==> src/rtl/pn_infix_encoder_if.sv <==
// Token bus between infix source, encoder and PN evaluator.
// Latency: none, signal bundle only.
// Backpressure: in_ready throttles the infix side; the postfix side has none.
interface pn_infix_encoder_if;
    logic [1:0] mode;
    logic       in_valid;
    logic       in_last;
    logic       operator;
    logic [2:0] in;
    logic       in_ready;
    logic       out_valid;
    logic       out_last;
    logic [1:0] out_mode;
    logic       out_operator;
    logic [2:0] out_in;
    logic       err;

    modport slave (
        input  mode, in_valid, in_last, operator, in,
        output in_ready, out_valid, out_last, out_mode, out_operator, out_in, err
    );

    modport master (
        output mode, in_valid, in_last, operator, in,
        input  in_ready, out_valid, out_last, out_mode, out_operator, out_in, err
    );
endinterface

==> src/rtl/pn_infix_encoder.sv <==
// Infix -> postfix token encoder (shunting-yard, 2-deep operator stack).
// Latency: operand emitted 1 cycle after acceptance; each stacked operator pop takes 1 cycle.
// Backpressure: in_ready drops while popping/flushing/erroring; output side never stalls.
module pn_infix_encoder #(
    parameter int MAX_TOKENS = 15,
    parameter int CNT_W      = 4
) (
    input  logic              clk,
    input  logic              rst_n,
    pn_infix_encoder_if.slave bus
);

    typedef enum logic [2:0] {
        S_IDLE,
        S_ACCEPT,
        S_POP,
        S_FLUSH,
        S_ERR
    } state_t;

    state_t           state, state_n;
    logic [1:0]       stk0, stk0_n;      // bottom of operator stack
    logic [1:0]       stk1, stk1_n;      // second entry (only used when sp == 2)
    logic [1:0]       sp, sp_n;          // number of stacked operators
    logic [1:0]       pend, pend_n;      // incoming operator waiting for pops to finish
    logic [CNT_W-1:0] cnt, cnt_n;
    logic             expect_opnd, expect_opnd_n;
    logic [1:0]       mode_q, mode_n;
    logic             out_valid_q, out_valid_n;
    logic             out_last_q, out_last_n;
    logic             out_op_q, out_op_n;
    logic [2:0]       out_in_q, out_in_n;
    logic             err_q, err_n;

    logic             in_ready;
    logic             accept;
    logic             bad;
    logic [1:0]       top_op;
    logic [1:0]       in_op;

    // Binding strength: mul above add/sub.
    function automatic logic [1:0] prec(input logic [1:0] op);
        return (op == 2'd2) ? 2'd2 : 2'd1;
    endfunction

    // Next-state, stack update and registered-output values.
    always_comb begin
        state_n       = state;
        stk0_n        = stk0;
        stk1_n        = stk1;
        sp_n          = sp;
        pend_n        = pend;
        cnt_n         = cnt;
        expect_opnd_n = expect_opnd;
        mode_n        = mode_q;
        out_valid_n   = 1'b0;
        out_last_n    = 1'b0;
        out_op_n      = 1'b0;
        out_in_n      = 3'd0;
        err_n         = 1'b0;

        in_ready = (state == S_IDLE) || (state == S_ACCEPT);
        accept   = bus.in_valid && in_ready;
        top_op   = (sp == 2'd2) ? stk1 : stk0;
        in_op    = bus.in[1:0];
        // Grammar: operand/operator must alternate starting with an operand,
        // only an operand may close the expression, codes above 2 are illegal.
        bad = (bus.operator == expect_opnd)
            || (bus.operator && bus.in_last)
            || (bus.operator && (bus.in > 3'd2))
            || (cnt == CNT_W'(MAX_TOKENS));

        case (state)
            S_IDLE, S_ACCEPT: begin
                if (accept) begin
                    if (state == S_IDLE) begin
                        mode_n = bus.mode;
                    end
                    if (bad) begin
                        state_n       = S_ERR;
                        err_n         = 1'b1;
                        sp_n          = 2'd0;
                        cnt_n         = '0;
                        expect_opnd_n = 1'b1;
                    end else if (!bus.operator) begin
                        out_valid_n   = 1'b1;
                        out_in_n      = bus.in;
                        cnt_n         = cnt + CNT_W'(1);
                        expect_opnd_n = 1'b0;
                        state_n       = S_ACCEPT;
                        if (bus.in_last) begin
                            cnt_n         = '0;
                            expect_opnd_n = 1'b1;
                            if (sp == 2'd0) begin
                                out_last_n = 1'b1;
                                state_n    = S_IDLE;
                            end else begin
                                state_n = S_FLUSH;
                            end
                        end
                    end else begin
                        cnt_n         = cnt + CNT_W'(1);
                        expect_opnd_n = 1'b1;
                        state_n       = S_ACCEPT;
                        if ((sp != 2'd0) && (prec(top_op) >= prec(in_op))) begin
                            pend_n  = in_op;
                            state_n = S_POP;
                        end else if (sp == 2'd0) begin
                            stk0_n = in_op;
                            sp_n   = 2'd1;
                        end else begin
                            stk1_n = in_op;
                            sp_n   = 2'd2;
                        end
                    end
                end
            end
            S_POP: begin
                out_valid_n = 1'b1;
                out_op_n    = 1'b1;
                out_in_n    = {1'b0, top_op};
                // Pop again if the entry underneath still binds as tightly;
                // otherwise the pending operator takes the popped slot.
                if ((sp == 2'd2) && (prec(stk0) >= prec(pend))) begin
                    sp_n = 2'd1;
                end else if (sp == 2'd2) begin
                    stk1_n  = pend;
                    state_n = S_ACCEPT;
                end else begin
                    stk0_n  = pend;
                    sp_n    = 2'd1;
                    state_n = S_ACCEPT;
                end
            end
            S_FLUSH: begin
                out_valid_n = 1'b1;
                out_op_n    = 1'b1;
                out_in_n    = {1'b0, top_op};
                if (sp <= 2'd1) begin
                    out_last_n = 1'b1;
                    sp_n       = 2'd0;
                    state_n    = S_IDLE;
                end else begin
                    sp_n = sp - 2'd1;
                end
            end
            S_ERR: begin
                state_n = S_IDLE;
            end
            default: begin
                state_n = S_IDLE;
                sp_n    = 2'd0;
            end
        endcase
    end

    // State and datapath registers with synchronous reset.
    always_ff @(posedge clk) begin
        if (!rst_n) begin
            state       <= S_IDLE;
            stk0        <= 2'd0;
            stk1        <= 2'd0;
            sp          <= 2'd0;
            pend        <= 2'd0;
            cnt         <= '0;
            expect_opnd <= 1'b1;
            mode_q      <= 2'd0;
            out_valid_q <= 1'b0;
            out_last_q  <= 1'b0;
            out_op_q    <= 1'b0;
            out_in_q    <= 3'd0;
            err_q       <= 1'b0;
        end else begin
            state       <= state_n;
            stk0        <= stk0_n;
            stk1        <= stk1_n;
            sp          <= sp_n;
            pend        <= pend_n;
            cnt         <= cnt_n;
            expect_opnd <= expect_opnd_n;
            mode_q      <= mode_n;
            out_valid_q <= out_valid_n;
            out_last_q  <= out_last_n;
            out_op_q    <= out_op_n;
            out_in_q    <= out_in_n;
            err_q       <= err_n;
        end
    end

    assign bus.in_ready     = in_ready;
    assign bus.out_valid    = out_valid_q;
    assign bus.out_last     = out_last_q;
    assign bus.out_mode     = mode_q;
    assign bus.out_operator = out_op_q;
    assign bus.out_in       = out_in_q;
    assign bus.err          = err_q;

endmodule
==> src/flat_wrapper.sv <==
// flat-port wrapper written by rule: the top's interface ports become plain ports
module pn_infix_encoder_flat 
#(
    parameter int MAX_TOKENS = 15,
    parameter int CNT_W      = 4
)
  (clk, rst_n, bus_mode, bus_in_valid, bus_in_last, bus_operator, bus_in, bus_in_ready, bus_out_valid, bus_out_last, bus_out_mode, bus_out_operator, bus_out_in, bus_err);
  pn_infix_encoder_if bus_i ();
  input  logic clk;
  input  logic rst_n;
  input wire logic [$bits(bus_i.mode)-1:0] bus_mode;
  input wire logic [$bits(bus_i.in_valid)-1:0] bus_in_valid;
  input wire logic [$bits(bus_i.in_last)-1:0] bus_in_last;
  input wire logic [$bits(bus_i.operator)-1:0] bus_operator;
  input wire logic [$bits(bus_i.in)-1:0] bus_in;
  output wire logic [$bits(bus_i.in_ready)-1:0] bus_in_ready;
  output wire logic [$bits(bus_i.out_valid)-1:0] bus_out_valid;
  output wire logic [$bits(bus_i.out_last)-1:0] bus_out_last;
  output wire logic [$bits(bus_i.out_mode)-1:0] bus_out_mode;
  output wire logic [$bits(bus_i.out_operator)-1:0] bus_out_operator;
  output wire logic [$bits(bus_i.out_in)-1:0] bus_out_in;
  output wire logic [$bits(bus_i.err)-1:0] bus_err;
  assign bus_i.mode = bus_mode;
  assign bus_i.in_valid = bus_in_valid;
  assign bus_i.in_last = bus_in_last;
  assign bus_i.operator = bus_operator;
  assign bus_i.in = bus_in;
  assign bus_in_ready = bus_i.in_ready;
  assign bus_out_valid = bus_i.out_valid;
  assign bus_out_last = bus_i.out_last;
  assign bus_out_mode = bus_i.out_mode;
  assign bus_out_operator = bus_i.out_operator;
  assign bus_out_in = bus_i.out_in;
  assign bus_err = bus_i.err;
  pn_infix_encoder #(.MAX_TOKENS(MAX_TOKENS), .CNT_W(CNT_W)) u_core (.clk(clk), .rst_n(rst_n), .bus(bus_i));
endmodule
==> config.mk <==
export PLATFORM = ihp-sg13g2
export DESIGN_NAME = pn_infix_encoder_flat
export DESIGN_NICKNAME = d
export VERILOG_FILES = /design/src/rtl/pn_infix_encoder_if.sv /design/src/rtl/pn_infix_encoder.sv /design/src/flat_wrapper.sv
export SDC_FILE = /design/constraint.sdc
export NUM_CORES = 1
export LEC_CHECK = 0
export BUFFER_PORTS_ARGS = -buffer_cell sg13g2_buf_2
export CORE_MARGIN = 25
export CORE_UTILIZATION = 50
export DETAILED_ROUTE_END_ITERATION = 10
export PLACE_DENSITY = 0.82
export SLEW_MARGIN = 30
export SYNTH_ARGS = -nofsm -noshare
export SYNTH_HDL_FRONTEND = slang
export SYNTH_SLANG_ARGS = --single-unit
==> constraint.sdc <==
create_clock -name clk -period 1.3 [get_ports clk]
set_input_delay 0.13 -clock clk [delete_from_list [all_inputs] [get_ports clk]]
set_output_delay 0.13 -clock clk [all_outputs]
set_load 0.005 [all_outputs]
==> results of run 1 <==
layout make-up:
type / instances / area, µm²
flip-flops and latches: 25 / 1228
clock buffers: 5 / 72.58
multi-input cells: 142 / 1444
tie cells: 25 / 181.4
repair buffers: 35 / 292.1
clock inverters: 3 / 16.33
inverters: 11 / 59.88
fillers: 302 / 2083
cell families after synthesis:
kind of cell / share of synthesized area (%)
and+or+nand+nor: 27.11
AOI/OAI and AO/OA: 19.23
DFF: 42.86
buffers and inverters: 6.413
muxes: 2.603
xor gates and xnor gates: 1.524
other: 0.2540
cell usage after synthesis:
library cell	n
nand4_1	2
xor2_1	1
mux2_2	1
nor2b_1	5
buf_4	3
and4_1	1
mux2_1	3
nor2b_2	3
nor3_2	1
nand2_2	1
nor4_2	1
inv_1	11
nand3_1	9
buf_1	2
nor3_1	8
and3_1	1
nand2b_2	1
buf_8	2
a221oi_1	7
o21ai_1	10
a22oi_1	3
buf_2	2
dfrbpq_1	25
nor2_1	12
and2_1	6
tiehi	1
and2_2	1
or2_1	2
xnor2_1	2
a21oi_2	1
nand2b_1	11
nor2_2	1
nand3b_1	3
a21o_1	8
nand2_1	13
or2_2	1
a21oi_1	23
path summary, 6_finish.rpt:
check                         end  slack (ns)  depth (start not counted)
max                  u_core.sp[0]        0.08                          6
min          u_core.bus.out_in[2]         0.1                          3
max reg2reg          u_core.sp[0]        0.08                          6
min reg2reg        u_core.stk1[0]        0.29                          2
per-layer routing:
metal,share of wire [%],up-vias,wire length (µm)
Metal1,-,766,-
Metal2,48,647,2664
Metal3,45,73,2500
Metal4,7.1,2,399
Metal5,0.47,-,26
power by group:
group          internal, mW  total [mW]  switching, mW
clock                 0.149       0.310          0.161
combinational        0.0957       0.222          0.126
sequential             1.08        1.10         0.0210
total                  1.32        1.63          0.309
flip-flops by register name (all words and copies together) (netlist names), 2 cells and up:
name                 cells
u_core.bus.out_in        3
u_core.bus.out_mode      2
u_core.cnt               4
u_core.pend              2
u_core.sp                2
u_core.state             3
u_core.stk0              2
u_core.stk1              2
worst reg2reg max path, stage delays in order, from the launching register on:
cell	delay, ns
dfrbpq_2	0.23
nor2b_2	0.13
mux2_2	0.21
a221oi_1	0.17
nand2b_1	0.13
buf_1	0.09
mux2_1	0.15
through the flow:
step                util (%)  power (mW)  hold slack [ns]  area [µm²]
floorplan                  -       1.264           0.2176        3032
global placement       59.51       1.325           0.2719        3201
global route           61.27       1.701          0.09179        3295
CTS                    61.03       1.638          0.08672        3282
finish                 61.27       1.631          0.09573        3295
detailed placement     59.51       1.327           0.2784        3201
repair_timing:
| action | 4_1_cts | 5_1_grt |
|---|---|---|
| setup buffers | 0 | 1 |
| setup endpoints to repair | 1 | 4 |
| resized for setup | 0 | 3 |
| hold buffers | 0 | 0 |
| pin swaps | 0 | 3 |
==> reports/metrics.csv, run 1 <==
stage,metric,value,unit
hold_path,hold_class,in2reg,
drt,vias,1488,
clock_tree,cts_tree,done,
pwr,ir_worst_vdd,3793,µV
timing,fin_ws,0.07838,ns
floorplanning,coreArea,0.005378,mm²
cells_and_area,drive_above_1_share,16.67,%
timing,post-route-period-util,93.97,%
timing,final.setup.tns,0,ns
setup_path,critPathMaxStageDelay,0.23,ns
grt,grt_pass1_wl,8676,µm
cells_and_area,syn2layout_area_growth,15.30,%
setup_path,worstPathArrival,1.30,ns
setup_path,path_cells,nor2b_2 > mux2_2 > a221oi_1 > nand2b_1 > buf_1 > mux2_1,
setup_path,path_delay_family,multiplexers,
setup_path,worstPathMaxFanout,8,
timing,rsz0062_at_grt,false,
drt,vias_per_cell,6.049,
timing,slew_violations,0,
cells_and_area,layout_common_cells,"tiehi, a21oi_1, dfrbpq_1, buf_2",
cells_and_area,antennaDiodeCount,0,
floorplanning,rows,19,
grt,grt_use_metal2,12.10,%
drt,routedWlPerCell,22.72,µm
setup_path,slowest_stage,dfrbpq_2,
yosys,synth_top_area_cell,dfrbpq_1,
cells_and_area,nNetsFinal,255,
clock_tree,cts.path.max_buffers,2,
timing,skew,0.004636,ns
pwr,powerDensity,495.0,mW/mm²
yosys,postSynthAreaPerCell,15.20,µm²
run,maxCapViolCount,0,
pwr,power_leakage,141.6,nW
drt,dr.first_iter.drc_count,157,
place,gp_congestion,0.4883,
setup_path,startpoint,u_core.sp[1],
clock_tree,clock-sinks,25,
yosys,synth-seq-cells,25,
timing,fmax,0.8186,GHz
setup_path,crit_path_end_kind,flop,
floorplanning,die_area,0.01578,mm²
place,dp_hpwl,4548,µm
yosys,synth_seq_area_share,42.86,%
clock_tree,cts_root_buf,buf_4,
drt,drc,0,
floorplanning,n_tap_cell,0,
setup_path,path_buf_inv,1,
yosys,yosys_warnings,1,
clock_tree,clkTransAtPathRegs,0.04,ns
grt,grt_max_degree,9,
timing,relSlewSlack,89.96,%
hold_path,hp-start,bus_in[2],
setup_path,path_class,reg2reg,
setup_path,cp-start-kind,flop,
grt,top_usage_layer,Metal2,
setup_path,rr_startpoint,u_core.sp[1],
grt,metal4_usage,0,%
place,dp_cells,238,
timing,drv_fanout,0,
floorplanning,pin_count,20,
clock_tree,cts_max_level,2,
drt,wl,5590,µm
grt,antenna_found_initial,0,
timing,tightest_slew,0.2518,ns
setup_path,worst_ep_required_time,1.38,ns
cells_and_area,layoutNonFillerInstCount,246,
timing,timing_hold_violations_final,0,
yosys,synth.distinct_cells,37,
floorplanning,die_y,125.6,µm
cells_and_area,final_common_cell,tiehi,
outcome,outcome,"finished, final reports clean",
place,port_buffers,19,
yosys,syn_area,0.002858,mm²
timing,final.min_clock_period,1.222,ns
yosys,synthCells,188,
yosys,synthTopCellsByArea,"dfrbpq_1, a21oi_1, a221oi_1",
place,pre_cts_ws,0.07256,ns
clock_tree,clk_latency,0.19,ns
drt,drt.antenna.violating_nets,0,
timing,setup_viol,0,
yosys,netlist.area_leader.share,42.86,%
grt,grt_usage,4.964,%
clock_tree,cts_buffers,5,
floorplanning,start_util,53.14,%
drt,drt-pass1-iter-count,4,
grt,use_metal3,8.190,%
grt,grt_pass1_vias,1436,
floorplanning,die_w,125.6,µm
grt,gr-total-overflow,0,
(Power assumes the default switching activity.)
==> run 2: changes to the inputs <==
--- a/config.mk
+++ b/config.mk
@@ -5,11 +5,12 @@
 export SDC_FILE = /design/constraint.sdc
 export NUM_CORES = 1
 export LEC_CHECK = 0
+export ABC_AREA = 1
 export BUFFER_PORTS_ARGS = -buffer_cell sg13g2_buf_2
 export CORE_MARGIN = 25
 export CORE_UTILIZATION = 50
 export DETAILED_ROUTE_END_ITERATION = 10
-export PLACE_DENSITY = 0.82
+export PLACE_DENSITY = 0.83
 export SLEW_MARGIN = 30
 export SYNTH_ARGS = -nofsm -noshare
 export SYNTH_HDL_FRONTEND = slang
==> reports/metrics.csv, run 2 <==
stage,metric,value,unit
drt,drc,0,
timing,relSlewSlack,90.05,%
floorplanning,coreArea,0.004768,mm²
setup_path,cp-start-kind,flop,
drt,drt-metal2-wl,2648,µm
cells_and_area,final_util,62.98,%
cells_and_area,final_common_cell,nand2_1,
setup_path,worstPathArrival,1.27,ns
pwr,power_leakage,116.0,nW
yosys,synth_common_cells,"nand2_1, nor2_1, dfrbpq_1",
hold_path,min_path_cells,3,
setup_path,rr_startpoint,u_core.state[1],
yosys,synth_most_common_cell,nand2_1,
yosys,ys.flop_type,dfrbpq_1,
clock_tree,clk_latency,0.19,ns
hold_path,holdPathEnd,u_core.bus.out_mode[0],
timing,slew_violations,0,
clock_tree,clkTransAtPathRegs,0.05,ns
drt,vias_per_cell,5.380,
floorplanning,die_area,0.01461,mm²
setup_path,r2r_slack,0.10,ns
timing,tightest_slew,0.2496,ns
yosys,syn_area,0.002511,mm²
floorplanning,die_w,120.9,µm
cells_and_area,drive_above_1_share,14.88,%
setup_path,worst_ep_required_time,1.37,ns
clock_tree,cts_buffers,5,
grt,grt_pass1_vias,1240,
floorplanning,start_util,52.66,%
setup_path,worstPathMaxFanout,8,
run,maxCapViolCount,0,
drt,wl,4807,µm
yosys,synthTopCellsByArea,"dfrbpq_1, nand2_1, nor2_1",
yosys,synth.distinct_cells,21,
place,gp_congestion,0.4922,
floorplanning,pin_count,20,
clock_tree,clock-sinks,25,
pwr,finalPower,1.605,mW
clock_tree,cts.path.max_buffers,2,
yosys,synth-seq-cells,25,
grt,grt_usage,4.667,%
drt,drt.antenna.violating_nets,0,
grt,grt_pass1_wl,7430,µm
clock_tree,cts_max_level,2,
floorplanning,rows,18,
cells_and_area,layout_common_cells,"nand2_1, nor2_1, inv_1, dfrbpq_1, tiehi",
yosys,postSynthAreaPerCell,13.65,µm²
clock_tree,cts_tree,done,
timing,rsz0062_at_grt,false,
yosys,synthCells,184,
setup_path,crit_path_end_kind,flop,
hold_path,hold_class,in2reg,
cells_and_area,largest_reg_flops,4,
pwr,powerDensity,534.6,mW/mm²
timing,setup_viol,0,
drt,route.metal3.wl,1995,µm
outcome,outcome,"finished, final reports clean",
grt,gr-total-overflow,0,
timing,fin_ws,0.1023,ns
setup_path,r2r_cells,10,
pwr,ir_worst_vdd,4883,µV
drt,wl_metal4,164,µm
yosys,synth_seq_area_share,48.77,%
drt,drt-pass1-iter-count,4,
yosys,synth_top_area_cell,dfrbpq_1,
drt,dr.first_iter.drc_count,120,
place,port_buffers,19,
drt,routedWlPerCell,19.86,µm
cells_and_area,nNetsFinal,251,
grt,antenna_found_initial,0,
timing,skew,0.006595,ns
cells_and_area,antennaDiodeCount,0,
clock_tree,cts_root_buf,buf_4,
floorplanning,n_tap_cell,0,
timing,final.min_clock_period,1.198,ns
yosys,netlist.area_leader.share,48.77,%
yosys,yosys_warnings,1,
timing,whs,0.09043,ns
floorplanning,die_y,120.9,µm
timing,drv_fanout,0,
setup_path,path_class,reg2reg,
drt,vias,1302,
hold_path,hp-start,bus_mode[0],
grt,grt_max_degree,9,
setup_path,r2r-end,u_core.stk0[1],
timing,final.setup.tns,0,ns
cells_and_area,syn2layout_area_growth,19.58,%
timing,timing_hold_violations_final,0,
place,dp_hpwl,3685,µm
place,pre_cts_ws,0.08383,ns
timing,post-route-period-util,92.13,%
cells_and_area,top_register,u_core.cnt,
timing,fmax,0.8350,GHz
## run 2: metrics by stage
step / std cells / cell area [µm²]
after floorplan: 208 / 2685
after global placement: 229 / 2872
after detailed placement: 229 / 2872
after CTS: 237 / 2961
after global routing: 242 / 3003
final: 242 / 3003
## run 2: area by class of cell
| class | instances | area [µm²] |
|---|---|---|
| fillers | 280 | 1765 |
| flip-flops and latches | 25 | 1225 |
| multi-input cells | 131 | 1118 |
| repair buffers | 27 | 230.4 |
| tie cells | 25 | 181.4 |
| inverters | 26 | 159.7 |
| clock buffers | 5 | 72.58 |
| clock inverters | 3 | 16.33 |
## run 2: logic make-up (layout without fill, tap and decap cells)
logic type / after synthesis / after routing / share of synthesized area [%]
AND/OR/NAND/NOR: 100 / 100 / 32.66
AO/OA/AOI/OAI: 30 / 30 / 11.13
buffers and inverters: 27 / 61 / 6.575
flip-flops: 25 / 25 / 48.77
other: 1 / 25 / 0.2890
XOR/XNOR: 1 / 1 / 0.5780
## run 2: how the worst max path moves through the flow
stage / startpoint / to / slack (ns) / depth (start not counted)
global placement: u_core.state[2] / u_core.stk0[1] / 0.11 / 10
detailed placement: u_core.state[2] / u_core.stk0[1] / 0.08 / 10
global route: u_core.sp[0] / u_core.stk0[1] / 0.001 / 10
floorplan: u_core.state[1] / u_core.stk0[1] / 0.25 / 10
CTS: u_core.state[2] / u_core.stk0[1] / 0.04 / 10
finish: u_core.state[1] / u_core.stk0[1] / 0.10 / 10
## run 2: metal layers
layer,track usage [%],up-vias,part of all wire (%)
Metal2,12.71,559,55
Metal1,-,701,-
Metal5,0,-,0
Metal4,0,0,3.4
Metal3,6.687,42,42
## run 2: what timing repair did
item | CTS | global route
endpoints found under the hold margin | 0 | 0
setup buffers | 0 | 5
setup endpoints to repair | 0 | 5
hold buffers | 0 | 0
gates resized for setup | 0 | 2
## run 2: worst max-delay path, stage by stage, from the launching register on
cell	delay (ns)
dfrbpq_1	0.21
nor2_2	0.14
inv_4	0.06
nor2_2	0.09
inv_4	0.06
nor2_2	0.07
nor2_1	0.05
a21oi_2	0.10
nand3_1	0.11
nand2b_1	0.07
nor2b_2	0.11
## run 2: power breakdown
group	internal, mW	switching, mW
clock	0.149	0.163
sequential	1.08	0.0184
combinational	0.0689	0.125
==> run 3: changes to the inputs <==
--- a/config.mk
+++ b/config.mk
@@ -9,7 +9,9 @@
 export BUFFER_PORTS_ARGS = -buffer_cell sg13g2_buf_2
 export CORE_MARGIN = 25
 export CORE_UTILIZATION = 50
+export CTS_CLUSTER_DIAMETER = 50
 export DETAILED_ROUTE_END_ITERATION = 10
+export MAX_ROUTING_LAYER = Metal4
 export PLACE_DENSITY = 0.83
 export SLEW_MARGIN = 30
 export SYNTH_ARGS = -nofsm -noshare
==> reports/metrics.csv, run 3 (synthesis gave the netlist of run 2 again) <==
stage,metric,value,unit
outcome,outcome,"finished, final reports clean",
run,maxCapViolCount,0,
setup_path,r2r_slack,0.10,ns
place,gp_congestion,0.6098,
floorplanning,rows,18,
timing,fmax,0.8359,GHz
timing,drv_fanout,0,
drt,routedWlPerCell,19.76,µm
setup_path,worstPathMaxFanout,6,
pwr,powerDensity,536.1,mW/mm²
drt,vias,1305,
setup_path,r2r-end,u_core.stk0[1],
hold_path,hp-start,bus_mode[0],
pwr,power_leakage,116.6,nW
floorplanning,coreArea,0.004768,mm²
floorplanning,die_area,0.01461,mm²
cells_and_area,antennaDiodeCount,0,
clock_tree,cts.path.max_buffers,2,
clock_tree,clock-sinks,25,
setup_path,crit_path_end_kind,flop,
setup_path,path_buf_inv,3,
setup_path,path_delay_family,simple AND/OR/NAND/NOR gates,
clock_tree,cts_root_buf,buf_4,
grt,gr-total-overflow,0,
timing,relSlewSlack,89.97,%
floorplanning,die_w,120.9,µm
drt,drc,0,
drt,wl,4761,µm
grt,metal4_usage,0,%
setup_path,worst_ep_required_time,1.38,ns
grt,use_metal3,6.712,%
cells_and_area,layout_common_cells,"nand2_1, nor2_1, inv_1, dfrbpq_1, tiehi",
timing,skew,0.006457,ns
setup_path,path_class,reg2reg,
setup_path,rr_startpoint,u_core.state[1],
hold_path,min_path_cells,3,
setup_path,critPathMaxStageDelay,0.23,ns
grt,antenna_found_initial,0,
floorplanning,die_y,120.9,µm
floorplanning,pin_count,20,
cells_and_area,seq_area,0.001225,mm²
drt,drt-pass1-iter-count,4,
grt,top_usage_layer,Metal2,
clock_tree,clk_latency,0.19,ns
timing,fin_ws,0.1037,ns
clock_tree,cts_tree,done,
cells_and_area,fillers,280,
clock_tree,cts_buffers,5,
place,dp_hpwl,3685,µm
grt,grt_pass1_vias,1246,
cells_and_area,multi_input_area,0.001118,mm²
timing,final.min_clock_period,1.196,ns
cells_and_area,largest_reg_flops,4,
timing,slew_violations,0,
grt,grt_pass1_wl,7452,µm
clock_tree,cts_max_level,2,
setup_path,r2r_cells,9,
place,pre_cts_ws,0.08383,ns
timing,timing_hold_violations_final,0,
setup_path,slowest_stage,dfrbpq_1,
floorplanning,n_tap_cell,0,
grt,grt_usage,6.458,%
hold_path,holdPathEnd,u_core.bus.out_mode[0],
drt,vias_per_cell,5.415,
place,placedInstanceArea,0.002872,mm²
drt,dr.first_iter.drc_count,124,
cells_and_area,top_register,u_core.cnt,
setup_path,path_cells,inv_4 > nor2_1 > inv_1 > nor2_2 > buf_1 > a21oi_1 > nand3_1 > nand2b_1 > nor2b_2,
setup_path,worstPathArrival,1.28,ns
setup_path,cp-start-kind,flop,
cells_and_area,final_area,0.002994,mm²
timing,final.setup.tns,0,ns
cells_and_area,syn2layout_area_growth,19.22,%
hold_path,hold_class,in2reg,
grt,grt_use_metal2,12.58,%
grt,grt_max_degree,9,
drt,drt.antenna.violating_nets,0,
pwr,ir_worst_vdd,4699,µV
cells_and_area,nNetsFinal,250,
timing,setup_viol,0,
cells_and_area,final_common_cell,nand2_1,
clock_tree,clkTransAtPathRegs,0.05,ns
floorplanning,start_util,52.66,%
timing,rsz0062_at_grt,false,
place,port_buffers,19,
timing,tightest_slew,0.2516,ns
timing,post-route-period-util,92.02,%
cells_and_area,drive_above_1_share,14.52,%
-- run 3: cell count changes in the layout (fill, tap and decap cells not counted), sizes merged --
cell	change
buf	-1
-- run 3: area by class of cell --
cell class	instances	share of cell area [%]
Clock buffer	5	2.424
Clock inverter	3	0.5455
Sequential cell	25	40.91
Tie cell	25	6.061
Timing Repair Buffer	26	7.455
Inverter	26	5.273
Multi-Input combinational cell	131	37.33
-- run 3: worst max-delay path by stage --
stage / startpoint / to / slack [ns] / cells after the start
floorplan: u_core.state[1] / u_core.stk0[1] / 0.25 / 10
CTS: u_core.state[2] / u_core.stk0[1] / 0.04 / 10
detailed placement: u_core.state[2] / u_core.stk0[1] / 0.08 / 10
global route: u_core.sp[0] / u_core.stk0[1] / 0.0009 / 10
finish: u_core.state[1] / u_core.stk0[1] / 0.10 / 9
global placement: u_core.state[2] / u_core.stk0[1] / 0.11 / 10
-- run 3: power breakdown --
group,internal (mW),switching (mW)
Sequential,1.08,0.0184
Clock,0.149,0.163
Combinational,0.0687,0.125
Total,1.30,0.307
-- run 3: metal layers --
layer	routed length, µm	up-vias
Metal3	1998	43
Metal5	0	-
Metal1	-	701
Metal2	2613	561
Metal4	149	0
-- run 3: tightest hold or removal path, cell delays in order --
cell and delay, ns:
buf_2 0.06, inv_1 0.03, a21oi_1 0.04
-- run 3: what timing repair did --
item	4_1_cts	5_1_grt
resized for setup	0	1
hold buffers	0	0
setup buffers	0	4
setup endpoints to repair	0	5
-- run 3: stage by stage --
step | power [mW] | cells | utilization, % | hold WS (ns)
finish | 1.605 | 241 | 62.79 | 0.09048
CTS | 1.608 | 237 | 62.10 | 0.08606
global route | 1.672 | 241 | 62.79 | 0.08997
detailed placement | 1.295 | 229 | 60.24 | 0.2767
floorplan | 1.236 | 208 | - | 0.2171
global placement | 1.291 | 229 | 60.24 | 0.2746
